## src/rtl/conv_window_sequencer.sv

```systemverilog
// Sequencer that walks a 3x3 window over an IMG_W x IMG_H frame and hands each RGB result downstream.
// Optional feature: define CONV_SEQ_PERF_CNT_EN to add the frame_cycles performance counter output.
module conv_window_sequencer #(
  parameter int DATA_WIDTH = 8,
  parameter int IMG_W      = 32,
  parameter int IMG_H      = 32,
  parameter int PIPE_LAT   = 4,
  localparam int RW        = 2*DATA_WIDTH+6,
  localparam int CW        = $clog2(IMG_W),
  localparam int HW        = $clog2(IMG_H)
) (
  input  logic          clk,
  input  logic          rst,
  input  logic          start,
  input  logic          abort,
  output logic          busy,
  output logic          done,
  output logic          load_weight,
  output logic          col_valid,
  output logic [CW-1:0] col_addr,
  output logic [HW-1:0] row_addr,
  output logic          total_window_done,
  input  logic [RW-1:0] conv_in,
  output logic [RW-1:0] result_data,
  output logic          result_valid,
`ifdef CONV_SEQ_PERF_CNT_EN
  output logic [31:0]   frame_cycles,
`endif
  input  logic          result_ready
);

  localparam int CNT_W = $clog2(PIPE_LAT+3);
  localparam logic [CNT_W-1:0] FEED_LAST  = CNT_W'(2);
  localparam logic [CNT_W-1:0] DRAIN_LAST = CNT_W'(PIPE_LAT-1);
  localparam logic [CW-1:0]    C_LAST     = CW'(IMG_W-3);
  localparam logic [HW-1:0]    R_LAST     = HW'(IMG_H-3);

  typedef enum logic [2:0] {
    S_IDLE, S_LOAD_W, S_FEED, S_DRAIN, S_OUT, S_CLR, S_DONE
  } state_t;

  state_t           state, state_n;
  logic [CNT_W-1:0] cnt, cnt_n;
  logic [CW-1:0]    c, c_n;
  logic [HW-1:0]    row, row_n;
  logic             abort_q, abort_n;
  logic             capture;

  always_ff @(posedge clk) begin
    if (rst) begin
      state       <= S_IDLE;
      cnt         <= '0;
      c           <= '0;
      row         <= '0;
      abort_q     <= 1'b0;
      result_data <= '0;
    end else begin
      state   <= state_n;
      cnt     <= cnt_n;
      c       <= c_n;
      row     <= row_n;
      abort_q <= abort_n;
      if (capture) result_data <= conv_in;
    end
  end

  // An abort reuses CLR for cleanup; abort_q tells CLR to fall back to IDLE instead of advancing.
  always_comb begin
    state_n = state;
    cnt_n   = cnt;
    c_n     = c;
    row_n   = row;
    abort_n = abort_q;
    capture = 1'b0;
    if (state != S_IDLE && abort) begin
      state_n = S_CLR;
      abort_n = 1'b1;
      cnt_n   = '0;
    end else begin
      case (state)
        S_IDLE:   if (start) state_n = S_LOAD_W;
        S_LOAD_W: begin
          c_n     = '0;
          row_n   = '0;
          cnt_n   = '0;
          state_n = S_FEED;
        end
        S_FEED: begin
          if (cnt == FEED_LAST) begin
            cnt_n   = '0;
            state_n = S_DRAIN;
          end else begin
            cnt_n = cnt + 1'b1;
          end
        end
        S_DRAIN: begin
          if (cnt == DRAIN_LAST) begin
            cnt_n   = '0;
            capture = 1'b1;
            state_n = S_OUT;
          end else begin
            cnt_n = cnt + 1'b1;
          end
        end
        S_OUT:    if (result_ready) state_n = S_CLR;
        S_CLR: begin
          abort_n = 1'b0;
          if (abort_q) begin
            state_n = S_IDLE;
          end else if (c == C_LAST && row == R_LAST) begin
            c_n     = '0;
            row_n   = '0;
            state_n = S_DONE;
          end else begin
            state_n = S_FEED;
            if (c == C_LAST) begin
              c_n   = '0;
              row_n = row + 1'b1;
            end else begin
              c_n = c + 1'b1;
            end
          end
        end
        S_DONE:   state_n = S_IDLE;
        default:  state_n = S_IDLE;
      endcase
    end
  end

  assign busy              = (state != S_IDLE);
  assign done              = (state == S_DONE);
  assign load_weight       = (state == S_LOAD_W);
  assign col_valid         = (state == S_FEED);
  assign col_addr          = col_valid ? c + CW'(cnt) : '0;
  assign row_addr          = row;
  assign total_window_done = (state == S_CLR);
  assign result_valid      = (state == S_OUT);

`ifdef CONV_SEQ_PERF_CNT_EN
  always_ff @(posedge clk) begin
    if (rst)                         frame_cycles <= '0;
    else if (state == S_IDLE && start) frame_cycles <= '0;
    else if (busy)                   frame_cycles <= frame_cycles + 32'd1;
  end
`endif

endmodule
```

## config.mk

```make
export PLATFORM = asap7
export DESIGN_NAME = conv_window_sequencer
export DESIGN_NICKNAME = d
export VERILOG_FILES = /design/src/rtl/conv_window_sequencer.sv
export SDC_FILE = /design/constraint.sdc
export NUM_CORES = 1
export LEC_CHECK = 0
export ABC_AREA = 1
export ABC_CLOCK_PERIOD_IN_PS = 420
export BUFFER_PORTS_ARGS = -buffer_cell BUFx2_ASAP7_75t_R
export CAP_MARGIN = 30
export CORE_MARGIN = 1
export CORE_UTILIZATION = 55
export CORNER = WC
export CTS_CLUSTER_DIAMETER = 10
export DETAILED_ROUTE_END_ITERATION = 10
export GPL_ROUTABILITY_DRIVEN = 0
export PLACE_DENSITY_LB_ADDON = 0.25
export SYNTH_ARGS = -nofsm -noshare
export SYNTH_HDL_FRONTEND = slang
export SYNTH_SLANG_ARGS = --single-unit
```

## constraint.sdc

```tcl
# times in ps, capacitances in fF
create_clock -name clk -period 420 [get_ports clk]
set_input_delay 42 -clock clk [delete_from_list [all_inputs] [get_ports clk]]
set_output_delay 42 -clock clk [all_outputs]
set_load 5 [all_outputs]
```

# Word-level counts from Yosys, hierarchy flattened
# Index checks and enable logic that the tools add are counted.
# Widths: inputs -> output; s select.
dict set report classes {
  addsub 4
  n_eq_ne 20
  muxes 25
  reduce_logical 12
  bitwise_logic 1
}
# operator count
set ops {}
lappend ops {{$mux 5} 7}
lappend ops {{$mux 3} 9}
lappend ops {{$pmux 5 s2} 2}
lappend ops {{$pmux 3 s6} 1}
lappend ops {{$eq 3x2->1 const B} 4}
lappend ops {{$reduce_and 4->1} 3}
lappend ops {{$add 5x1->5 const B} 2}
lappend ops {{$eq 5x5->1 const B} 2}
lappend ops {{$eq 3x3->1 const B} 3}
lappend ops {{$ne 3x1->1 const B} 3}
lappend ops {{$pmux 3 s3} 1}
lappend ops {{$ne 2x2->1 const B} 3}
lappend ops {{$ne 3x3->1 const B} 2}
lappend ops {{$reduce_bool 3->1} 2}
lappend ops {{$add 5x3->5} 1}
lappend ops {{$mux 1} 5}
lappend ops {{$ne 2x1->1 const B} 2}
lappend ops {{$reduce_bool 2->1} 2}
lappend ops {{$add 3x1->3 const B} 1}
lappend ops {{$eq 3x1->1 const B} 1}
lappend ops {{$logic_not 3->1} 1}
lappend ops {{$reduce_and 3->1} 1}
lappend ops {{$logic_and 1x1->1} 2}
lappend ops {{$reduce_or 2->1} 1}
lappend ops {{$not 1->1} 1}
dict set report word_totals {
  regBits 39
  wordCells 69
}

# Depth between registers and ports, before layout
# Gate-level depths: netlist (run 1).
dict set report logic_depth {
  ltp_word 6
  depth_mapped 9
}

# Least setup slack after synthesis (run 1)
# No wires, ideal clock.
dict set report synth_path {
  path_type {flip-flop to output port}
  start {reg cnt[1]}
  end {out col_addr[4]}
  t_arrival_ps 365.4
  stages_incl_launch_ff 9
  n_path_buf 1
  path_slack_ps 12.6
  path_cell_list {DFFHQNx1 > BUFx2 > INVx1 > FAx1 > INVx1 > OA21x2 > NAND2x1 > OA21x2 > OA21x2}
}
dict set report synth_between {
  elab_chain_len 2
}
# item line
set synth_lines {}
lappend synth_lines {{start, declared} 43} ;# logic [CNT_W-1:0] cnt, cnt_n;
lappend synth_lines {{start signal, assigned} 59} ;# cnt <= cnt_n;
lappend synth_lines {{$add 5x3->5} 134} ;# assign col_addr = col_valid ? c + CW'(cnt) : '0;
lappend synth_lines {{$mux 5} 134}
lappend synth_lines {{end, declared} 20} ;# output logic [CW-1:0] col_addr,
# Every way passes these cells.

# Worst setup path in the final report (run 1)
dict set report layout_path {
  start {reg c[0]}
  end {out col_addr[4]}
}
dict set report layout_between {
  elab_chain_len 2
}
# item line
set layout_lines {}
lappend layout_lines {{start, declared} 44} ;# logic [CW-1:0] c, c_n;
lappend layout_lines {{start signal, assigned} 60} ;# c <= c_n;
lappend layout_lines {{$add 5x3->5} 134}
lappend layout_lines {{$mux 5} 134}
# Every way passes these cells.

==> results list, run 1 <==
* Die height: 9.974 um
* Mean instance size in the synthesized netlist: 0.1263 sq um
* Global-route wire length before repair: 1064 um
- Layout filler cell count: 324
* Cell type contributing the most total cell area after synthesis: DFFHQNx1
- Final Max Slew Viols: 0
- Synth top area share: 0.3251
- STA classifies the critical path startpoint as a register.
- Via count of the first global-routing pass: 2,581
- Drt total wl: 614 um
* Global-route congestion overflow total: 0
- In the final layout, the share of cells above drive strength 1 is 0.4199.
- The die covers 99.48 sq um.
- Cell depth of the worst min-delay path: 3
- At the later pin of the worst-skew pair, clock insertion delay measures 79 ps.
- Net count of the mapped netlist: 306
* Upper clock frequency limit: 2.123 GHz
- Synthesized flop and latch total: 39
- The root buffer cell chosen for the clock tree is BUFx2.
- GRT Resource Usage Total: 0.08133
- Between clock sinks in the finished design, the worst skew comes to 8.274 ps.
* Initial core utilization: 0.5627
- Worst reg-to-reg path cell count: 8
* Data required time of the critical path: 378 ps
- In the finished design, the share of the clock period the worst path needs comes to 1.122.
- Drt pass-1 iters: 2
* CTS Sinks: 39
- Number of port buffers: 64
- In this run, distinct cell masters in the synthesized netlist total 29.
- DRC: 0
- The floorplan step set the die width to 9.974 um.
* Measured slew at the worst slew-check pin: 96.62 ps
* Post-detailed-placement cell area: 40.94 sq um
- From synthesis to final layout, the design area changed by 26.43%.
- Post-layout min period: 471.1 ps
* Clock Pin Slew Worst Setup and Hold Paths: 52 ps
* Post-layout total power: 0.0002600 W
* Floorplan core area: 62.15 sq um
* Relative slew slack: 0.6980
* Setup ws final: -51.11 ps
- Of all nets on the critical path, the largest fanout is 2.
- Dividing the detail-routed wire length by the instance count gives 1.399 um.
- The number of hold violations in the final report is 0.
- Max VDD drop: 2.289 mV
- Counting every instance in the synthesized netlist gives 277.
- Worst hold path type: primary input to register
* Crit path arrival time: 429 ps
* Number of buffers added by the clock tree synthesis step: 5
- Worst hold slack after final layout: 7.464 ps
- Entering global routing, the biggest net connects 25 pins.
- Number of placement rows: 29
- Leakage power of the design: 592.9 nW
- The final reports fail on setup timing.
* Average vias per placed instance: 5.761
- Outcome: complete, but fails checks
- Once detailed placement completed, the half-perimeter wirelength came to 484.4 um.
* I/O pin total: 65
- YS warnings: 1
- Design area: 44.22 sq um
- RSZ-0062 raised after global routing: yes
- Ratio of total power to cell area: 5879 nW/um^2
- After synthesis, the cell types taking the most area are DFFHQNx1 (33%), AOI21x1 (10%), OAI21x1 (9.3%).
* Antenna fix cells: 0
- For this run, the post-layout net count is 409.
* Category of the most critical setup path: register to primary output
* Crit end category: primary output
- Across all layers, the routed design uses 2,529 vias.
* TritonCTS clock tree: done
- Clock H-tree levels: 2
* Drt initial violations: 31
* # Max-Cap Violations: 0
- Sequential fraction of the synthesis area: 0.3251
- Post-DRT Antenna Nets: 0
* Buffer depth of the longest clock path: 2
- Cell Area, Synth: 34.98 sq um
* Finish-stage setup viols: 3
-- per-stage QoR --
stage	setup slack [ps]	utilization	instances	setup TNS (ps)
floorplan	12.57	-	277	0
global placement	31.18	0.6587	400	0
detailed placement	27.07	0.6587	400	0
CTS	-61.65	0.7037	434	-158.6
global route	-74.24	0.7115	439	-193.0
finish	-51.11	0.7115	439	-127.9
-- placed cells by master, fill, tap and decap left out, types with 5 or more instances in the layout --
cell,synthesis,layout
AOI21x1,31,31
BUFx2,2,106
AO21x1,9,9
INVx1,44,42
NOR2x1,29,29
NAND2x1,28,27
NAND3x1,6,6
OAI21x1,28,28
INVx2,4,6
NAND2x2,4,5
OA21x2,8,8
DFFHQNx1,39,39
-- critical path, cell delays in order (launching register included) --
cell	delay, ps
DFFHQNx1	92
NOR2x1	31
FAx1	43
INVx1	28
OA21x2	42
NAND2x1	19
OA21x2	34
OA21x2	33
BUFx6f	28
-- final timing paths --
path	from	end	slack (ps)
min reg2reg	result_data[5]	result_data[5]	77
max	c[0]	col_addr[4]	-51
min	abort	c[0]	7
max reg2reg	state[1]	row_addr[0]	27
-- sequential cells by signal, summed over array words and instances (netlist names) --
signal,flops
cnt,3
row_addr,5
c,5
abort_q,1
result_data,22
state,3
-- area by class of cell --
type	instances	area, sq um	area share
multi-input combinational	174	19.67	0.4448
sequential	39	11.37	0.2572
timing repair buffer	109	8.340	0.1886
inverter	51	2.479	0.05605
tap	58	1.691	0.03825
clock buffer	8	0.6707	0.01517
-- metal layers --
layer / routed length, um / vias up / global-route usage
M1: - / 1063 / -
M6: 0 / 0 / 0
M4: 57 / 43 / 0.03862
M5: 33 / 0 / 0.03470
M7: 0 / - / 0
M2: 207 / 1318 / 0.1536
M3: 316 / 105 / 0.1693
-- synth_stat cells (all sizes together) --
library cell	instances
DFFHQN	39
AO21	9
AND3	8
AOI21	31
AOI211	1
FA	2
NOR3	3
OR2	3
NAND3	9
OAI21	28
NAND2	32
INV	51
OA21	8
AND2	4
BUF	13
NOR2	32
XOR2	4
-- cell families after synthesis --
family	after synthesis	share of synthesized area
and+or+nand+nor	91	0.2830
DFF	39	0.3251
xor gates and xnor gates	4	0.01834
adders and majority gates	2	0.01167
buffers and inverters	64	0.1142
AOI/OAI and AO/OA	77	0.2476
-- where the power goes --
| group | switching (W) | internal, W | leakage, nW |
|---|---|---|---|
| clock | 0.0000273 | 0.0000180 | 9.43 |
| combinational | 0.0000738 | 0.0000431 | 485 |
| sequential | 0.00000333 | 0.0000938 | 99.0 |
-- timing repair --
action,4_1_cts,5_1_grt
setup buffers,3,5
resized for setup,11,4
endpoints found under the setup margin,5,6
pin swaps,4,5
hold buffers,23,0
cloned,0,0
endpoints found under the hold margin,25,0
No activity file was read; power rests on OpenSTA's default activity.
==> run 2: changes to the inputs <==
Settings changed: ABC_CLOCK_PERIOD_IN_PS 420 to 380, CORE_UTILIZATION 55 to 49, RECOVER_POWER set to 100.
Clock period 420 ps to 380 ps, I/O delays scaled along.
==> run 2 against run 1 <==
The run still ends with setup timing unresolved. Power is 54% higher. First-iteration DRC count is 71% lower. Hold slack got worse by 3.1 ps. Via count rose by 11%. Die area is 9.7% higher. Clock skew shrank 0.42 ps. Sequential cell count is the same. Clock power grew 110%. Critical path depth is the same. Utilization up 6.0 points. Sequential power is 10% higher. Setup slack got worse by 43 ps.
==> results list, run 2 (synthesized netlist as in run 1, its figures left out) <==
- The top-level I/O count came to 65 (unchanged).
- Outcome: complete, but fails checks (unchanged).
- CP max stage cell: DFFHQNx1 (unchanged)
- Drt pass-1 iters: 2 (unchanged)
- The critical path required time is 342 ps (was 378 ps).
* DRC: 0 (unchanged)
* Die ar.: 109.2 sq um (was 99.48 sq um)
- # Max-Cap Violations: 0 (unchanged)
* Top register by number of flip-flops: result_data (unchanged)
- Buffer depth of the longest clock path: 2 (unchanged)
* Detailed-route wire length per cell: 1.629 um (was 1.399 um)
- The die width is 10.45 um (was 9.974 um).
- The worst hold path cell count came to 4 (was 3).
- The area growth from synthesis to final layout came to 49.61% (was 26.43%).
* Ratio of total power to cell area: 7649 nW/um^2 (was 5879 nW/um^2)
- The filler cell count came to 285 (was 324).
* Sum of M4 wire segment lengths after detailed routing: 71 um (was 57 um)
* Drt initial violations: 9 (was 31)
- The total area of multi-input combinational cells came to 20.32 sq um (was 19.67 sq um).
- Global-route wire length before repair: 1203 um (was 1064 um)
* Worst setup path startpoint: c[0] (unchanged)
* Measured slew at the worst slew-check pin: 101.3 ps (was 96.62 ps)
- Drt total wl: 798 um (was 614 um)
- Most frequent standard cell in the layout excluding fill and tap cells: BUFx2 (unchanged)
* Max VDD drop: 2.758 mV (was 2.289 mV)
- Highest-count cells in the layout ignoring fill and taps: BUFx2 (109), INVx1 (43), DFFHQNx1 (39), AOI21x1 (31), BUFx6f (30) (was BUFx2 (106), INVx1 (42), DFFHQNx1 (39), AOI21x1 (31), NOR2x1 (29)).
- The length in cells of the worst reg-to-reg path is 10 (was 8).
- The initial core utilization is 0.5159 (was 0.5627).
- The accumulated negative setup slack came to -1476 ps (was -127.9 ps).
* CTS root buf: BUFx2 (unchanged)
- Number of port buffers: 64 (unchanged)
- Final Max Slew Viols: 0 (unchanged)
- The launch instance of the worst register-to-register path is state[0] (was state[1]).
- The number of nets still failing antenna checks after routing was 0 (unchanged).
- Final Hold Vio Count: 0 (unchanged)
* Crit end category: primary output (unchanged)
* Area taken by flip-flops and latches: 11.37 sq um (unchanged)
- CP max FO: 2 (unchanged)
- Net total in the final layout: 458 (was 409)
- The count of clock tree sinks came to 39 (unchanged).
- Number of buffers added by the clock tree synthesis step: 5 (unchanged)
- The worst hold path class is primary input to register (unchanged).
* Share of the core filled with cells: 0.7718 (was 0.7115)
- GRT Resource Usage Total: 0.08306 (was 0.08133)
* RSZ-0062 raised after global routing: yes (unchanged)
* Average vias per placed instance: 5.741 (was 5.761)
* Cell with the most instances on the worst path: OA21x2 (unchanged)
- Share of post-route cells with drive strength above 1: 0.5070 (was 0.4199)
- The max-slew headroom at the worst pin came to 0.6835 (was 0.6980).
- Crit path arrival time: 436 ps (was 429 ps)
* Delay contributed by the slowest stage of the critical path: 96 ps (was 92 ps)
- The flip-flop count of the largest register, all copies and words added was 22 (unchanged).
* Via count of the first global-routing pass: 2,783 (was 2,581)
* Worst r2r dst: result_data[18] (was row_addr[0])
- Clock latency on the worst-skew pair: 82 ps (was 79 ps)
* Register-to-register setup slack: -46 ps (was 27 ps)
- The detailed-routing wirelength on M2 came to 282 um (was 207 um).
- The leakage power figure was 812.7 nW (was 592.9 nW).
* Finish-stage setup viols: 48 (was 3)
- Clock H-tree levels: 2 (unchanged)
* Setup ws final: -93.83 ps (was -51.11 ps)
- Antenna fix cells: 0 (unchanged)
* Maximum number of pins on one net before global-route repair: 22 (was 25)
- The type of element launching the critical path is a register (unchanged).
* Number of placement rows: 30 (was 29)
- Upper clock frequency limit: 2.110 GHz
- HPWL after detailed placement: 493.3 um (was 484.4 um)
* Floorplan core area: 67.80 sq um (was 62.15 sq um)
* Wire length on M3: 421 um (was 316 um)
- Die height: 10.45 um (was 9.974 um)
* Clock Pin Slew Worst Setup and Hold Paths: 63 ps (was 52 ps)
* Post-layout min period: 473.8 ps
- The global-route congestion overflow total is 0 (unchanged).
- The clock tree from TritonCTS is done (unchanged).
* Category of the most critical setup path: register to primary output (unchanged)
- Violated checks: setup timing (unchanged)
- Detailed-route via count: 2,813 (was 2,529)
- Crit path capture: col_addr[4] (unchanged)
- Final period util: 1.247
* Critical-path cell list: NOR2x1 -> FAx1 -> INVx1 -> OA21x2 -> NAND2x1 -> OA21x2 -> OA21x2 -> BUFx6f (unchanged)
* Final setup skew: 7.854 ps (was 8.274 ps)
-- run 2: final cells by class --
class | count | area share
Clock buffer | 8 | 0.02758
Inverter | 51 | 0.04792
Multi-Input combinational cell | 174 | 0.3884
Sequential cell | 39 | 0.2173
Tap cell | 60 | 0.03344
Timing Repair Buffer | 158 | 0.2853
-- run 2: how the worst min path moves through the flow --
stage,from,endpoint,slack [ps]
floorplan,conv_in[10],result_data[10],47
global route,conv_in[0],result_data[0],-0.3
global placement,conv_in[20],result_data[20],77
CTS,conv_in[21],result_data[21],3
detailed placement,conv_in[0],result_data[0],78
finish,conv_in[0],result_data[0],4
-- run 2: layer usage --
metal	part of all wire	vias to the layer above	track usage
M7	0	-	0
M6	0	0	0
M5	0.029	0	0.02558
M4	0.089	28	0.03783
M3	0.53	142	0.1761
M2	0.35	1483	0.1636
M1	-	1160	-
-- run 2: power by group --
part           internal, W  switching, W  total [W]
clock            0.0000605     0.0000351  0.0000957
sequential        0.000104    0.00000345   0.000107
combinational    0.0000940      0.000103   0.000197
total             0.000258      0.000141   0.000400
-- run 2: worst max-delay path: cells and delay by family (launching register included) --
kind / cells / cell delay, ps
simple gates: 2 / 51
compound gates: 3 / 108
flops: 1 / 96
buf+inv: 2 / 55
fa+ha+maj: 1 / 45
-- run 2: what timing repair did --
item,CTS,global route
pin swaps,17,25
gates resized for setup,44,55
cloned,0,5
hold buffers,24,0
setup buffers,20,24
setup endpoints to repair,13,44
endpoints found under the hold margin,26,0
-- run 2: stage by stage --
stage	cells	hold WS, ps	power [W]	worst slack (ps)	area, sq um
after global placement	410	77.19	0.0002392	3.622	41.82
final	490	4.382	0.0004002	-93.83	52.33
after floorplan	277	47.33	0.0002192	-20.39	35.04
after CTS	462	2.749	0.0003742	-100.5	48.22
after detailed placement	410	77.87	0.0002397	-4.053	41.82
after global routing	490	-0.2772	0.0004108	-115.8	52.33
==> run 3: changes to the inputs <==
Settings changed: ABC_AREA 1 to 0.
==> run 3 against run 2 <==
Clock-buffer cell count is 1 lower. Global-route usage shrank 0.16 points. The flow still finishes with violations (setup timing). Wire length down 16%. Maximum frequency is 2.9% higher. Sequential share of layout area increased by 4.6 points.
==> results list, run 3 <==
* Crit path arrival time: 422 ps (was 436 ps)
- Average vias per placed instance: 5.963 (was 5.741)
* Delay contributed by the slowest stage of the critical path: 98 ps (was 96 ps)
- Final Hold Vio Count: 0 (unchanged)
* Share of post-route cells with drive strength above 1: 0.5787 (was 0.5070)
- Number of port buffers: 64 (unchanged)
* Post-detailed-placement cell area: 37.47 sq um (was 41.82 sq um)
- The deepest clock path buffer count came to 2 (unchanged).
* Gate Count Post-Synth: 264 (was 277)
- The number of nets still failing antenna checks after routing is 0 (unchanged).
- The largest net degree at the start of global routing is 26 (was 22).
* Detailed-route via count: 2,582 (was 2,813)
- Relative slew slack: 0.6584 (was 0.6835)
- Area growth from synthesis to layout: 34.30% (was 49.61%)
- RSZ-0062 raised after global routing: yes (unchanged)
- Number of placement rows: 29 (was 30)
- The family with the most delay on the worst path is flip-flops (was compound AO/OA/AOI/OAI gates).
- Clock H-tree levels: 2 (unchanged)
- Ratio of total power to cell area: 6973 nW/um^2 (was 7649 nW/um^2)
* TritonCTS clock tree: done (unchanged)
- Category of the most critical setup path: register to primary output (unchanged)
* I/O pin total: 65 (unchanged)
* Initial core utilization: 0.5101 (was 0.5159)
- Detailed-route wire length per cell: 1.550 um (was 1.629 um)
* Area contributors post-synth: DFFHQNx1 (35%), OA211x2 (9.4%), BUFx3 (7.9%) (was DFFHQNx1 (33%), AOI21x1 (10%), OAI21x1 (9.3%))
* GRT Resource Usage Total: 0.08149 (was 0.08306)
- Die ar.: 102.0 sq um (was 109.2 sq um)
- Register-to-register setup slack: -59 ps (was -46 ps)
- Design area: 43.16 sq um (was 52.33 sq um)
- Highest-count cells in the layout ignoring fill and taps: BUFx2 (115), DFFHQNx1 (39), INVx1 (36), OA211x2 (26), NAND2x1 (25) (was BUFx2 (109), INVx1 (43), DFFHQNx1 (39), AOI21x1 (31), BUFx6f (30))
- Total buffers and inverters traversed by the critical path: 1 (was 2)
- The maximum clock rate came to 2.172 GHz (was 2.110 GHz).
- The worst hold path class is primary input to register (unchanged).
* Leakage power of the design: 665.1 nW (was 812.7 nW)
- # Max-Cap Violations: 0 (unchanged)
- The non-filler instance count after layout came to 433 (was 490).
* Share of the core filled with cells: 0.6850 (was 0.7718)
- Most common cell in the netlist: DFFHQNx1 (was INVx1)
- The highest metal layer with signal wires was M5 (unchanged).
* Setup ws final: -80.34 ps (was -93.83 ps)
* Die extent in x: 10.10 um (was 10.45 um)
- Most frequent standard cell in the layout excluding fill and tap cells: BUFx2 (unchanged)
* Setup TNS: -1688 ps (was -1476 ps)
- Global-route wire length before repair: 1074 um (was 1203 um)
- The type of element launching the critical path is a register (unchanged).
* CTS Sinks: 39 (unchanged)
- The register clock-pin slew on the reported worst setup and hold paths was 58 ps (was 63 ps).
- Floorplan core area: 63.00 sq um (was 67.80 sq um)
- Clock latency on the worst-skew pair: 80 ps (was 82 ps)
- The final net count came to 403 (was 458).
- The number of cells in the design after placement was 381 (was 410).
* Wire length on M3: 325 um (was 421 um)
- The number of distinct library cells after synthesis came to 31 (was 29).
- The chip height was 10.10 um (was 10.45 um).
* HPWL after detailed placement: 453.1 um (was 493.3 um)
- Sequential fraction of the synthesis area: 0.3539 (was 0.3251)
- Final setup skew: 7.613 ps (was 7.854 ps)
- The async set-reset flop share out of synthesis came to 0 (unchanged).
- CTS root buf: BUFx2 (unchanged)
- Cell Area, Synth: 32.13 sq um (was 34.98 sq um)
- The detailed-routing wirelength on M2 was 248 um (was 282 um).
- Drt initial violations: 48 (was 9)
- Antenna fix cells: 0 (unchanged)
* Minimum setup slack after placement: -2.537 ps (was -4.053 ps)
* Cell with the most instances on the worst path: FAx1 (was OA21x2)
- The flip-flop count of the largest register, all copies and words added is 22 (unchanged).
- Global-route congestion overflow total: 0 (unchanged)
- CP max stage cell: DFFHQNx1 (unchanged)
- Outcome: complete, but fails checks (unchanged).
- The worst hold path cell count came to 3 (was 4).
- The critical path required time was 342 ps (about the same).
* Worst reg-to-reg path cell count: 7 (was 10)
- The routed wire length came to 671 um (was 798 um).
- Post-layout min period: 460.3 ps (was 473.8 ps)
* Number of buffers added by the clock tree synthesis step: 5 (unchanged)
- Synth top area share: 0.3539 (was 0.3251)
* Cell type contributing the most total cell area after synthesis: DFFHQNx1 (unchanged)
- Final Max Slew Viols: 0 (unchanged)
* Crit end category: primary output (unchanged)
- The mean instance size in the synthesized netlist came to 0.1217 sq um (was 0.1263 sq um).
* Synthesized flop and latch total: 39 (unchanged)
- The residual DRC count was 0 (unchanged).
- The number of warnings reported in the yosys synthesis log was 1 (unchanged).
* Final period util: 1.211 (was 1.247)
- Violated checks: setup timing (unchanged).
- Sum of M4 wire segment lengths after detailed routing: 71 um (unchanged)
- CP max FO: 2 (unchanged)
* Measured slew at the worst slew-check pin: 109.3 ps (was 101.3 ps)
- Stages on worst setup path: 6 (was 8)
- The via count of the first global-routing pass is 2,507 (was 2,783).
- Critical-path cell list: NOR2x1 -> FAx1 -> FAx1 -> XNOR2x2 -> AND2x4 -> BUFx6f (was NOR2x1 -> FAx1 -> INVx1 -> OA21x2 -> NAND2x1 -> OA21x2 -> OA21x2 -> BUFx6f)
- The net count after synthesis came to 293 (was 306).
* Layout filler cell count: 337 (was 285)
- Top register by number of flip-flops: result_data (unchanged)
- The count of TritonRoute iterations in the first routing pass is 2 (unchanged).
- List of most frequent post-synthesis cells: DFFHQNx1 (39), INVx1 (38), BUFx3 (29) (was INVx1 (44), DFFHQNx1 (39), AOI21x1 (31)).
- Max VDD drop: 2.096 mV (was 2.758 mV)
* Predominant post-synthesis flop cell: DFFHQNx1 (unchanged)
- Finish-stage setup viols: 41 (was 48)
[run 3: worst min-delay path, stage by stage]
cell	delay, ps
BUFx2	23
BUFx2	26
OA211x2	46
[run 3: kinds of logic (layout without fill, tap and decap cells)]
group	count (synthesis)	count (layout)	synth area share
XOR/XNOR	6	6	0.02995
AND/OR/NAND/NOR	86	86	0.2436
buffers and inverters	80	191	0.1765
AO/OA/AOI/OAI	50	50	0.1792
adder cells (fa/ha/maj)	3	3	0.01679
flip-flops	39	39	0.3539
[run 3: stage by stage]
step	total power, W	hold slack (ps)
CTS	0.0002883	21.81
global placement	0.0002124	73.19
detailed placement	0.0002122	74.41
finish	0.0003009	24.63
floorplan	0.0001900	29.32
global route	0.0003108	17.20
[run 3: where the power goes]
| group | switching [W] | internal, W |
|---|---|---|
| Sequential | 0.00000355 | 0.000103 |
| Combinational | 0.0000653 | 0.0000727 |
| Clock | 0.0000319 | 0.0000238 |
[run 3: layout make-up]
| class | instances | area (sq um) | area share |
|---|---|---|---|
| Clock buffer | 7 | 0.6853 | 0.01588 |
| Inverter | 41 | 1.954 | 0.04527 |
| Multi-Input combinational cell | 145 | 15.48 | 0.3588 |
| Sequential cell | 39 | 11.37 | 0.2635 |
| Tap cell | 58 | 1.691 | 0.03919 |
| Timing Repair Buffer | 142 | 11.90 | 0.2757 |
| Clock inverter | 1 | 0.07290 | 0.001689 |
[run 3: metal layers]
layer  track usage  vias to the layer above
M7               0                        -
M6               0                        0
M5         0.02494                        0
M4         0.03528                       33
M3          0.1633                      143
M2          0.1732                     1349
M1               -                     1057
[run 3: final timing paths]
check / startpoint / end
worst max-delay path: c[0] / col_addr[3]
worst min-delay path: conv_in[17] / result_data[17]
worst max register to register: cnt[1] / result_data[19]
worst min register to register: result_data[8] / result_data[8]
[run 3: what timing repair did]
action | 4_1_cts | 5_1_grt
gates resized for setup | 50 | 14
pin swaps | 11 | 12
endpoints found under the hold margin | 24 | 0
cloned | 3 | 0
hold buffers | 25 | 0
setup buffers | 8 | 8
setup endpoints to repair | 37 | 43
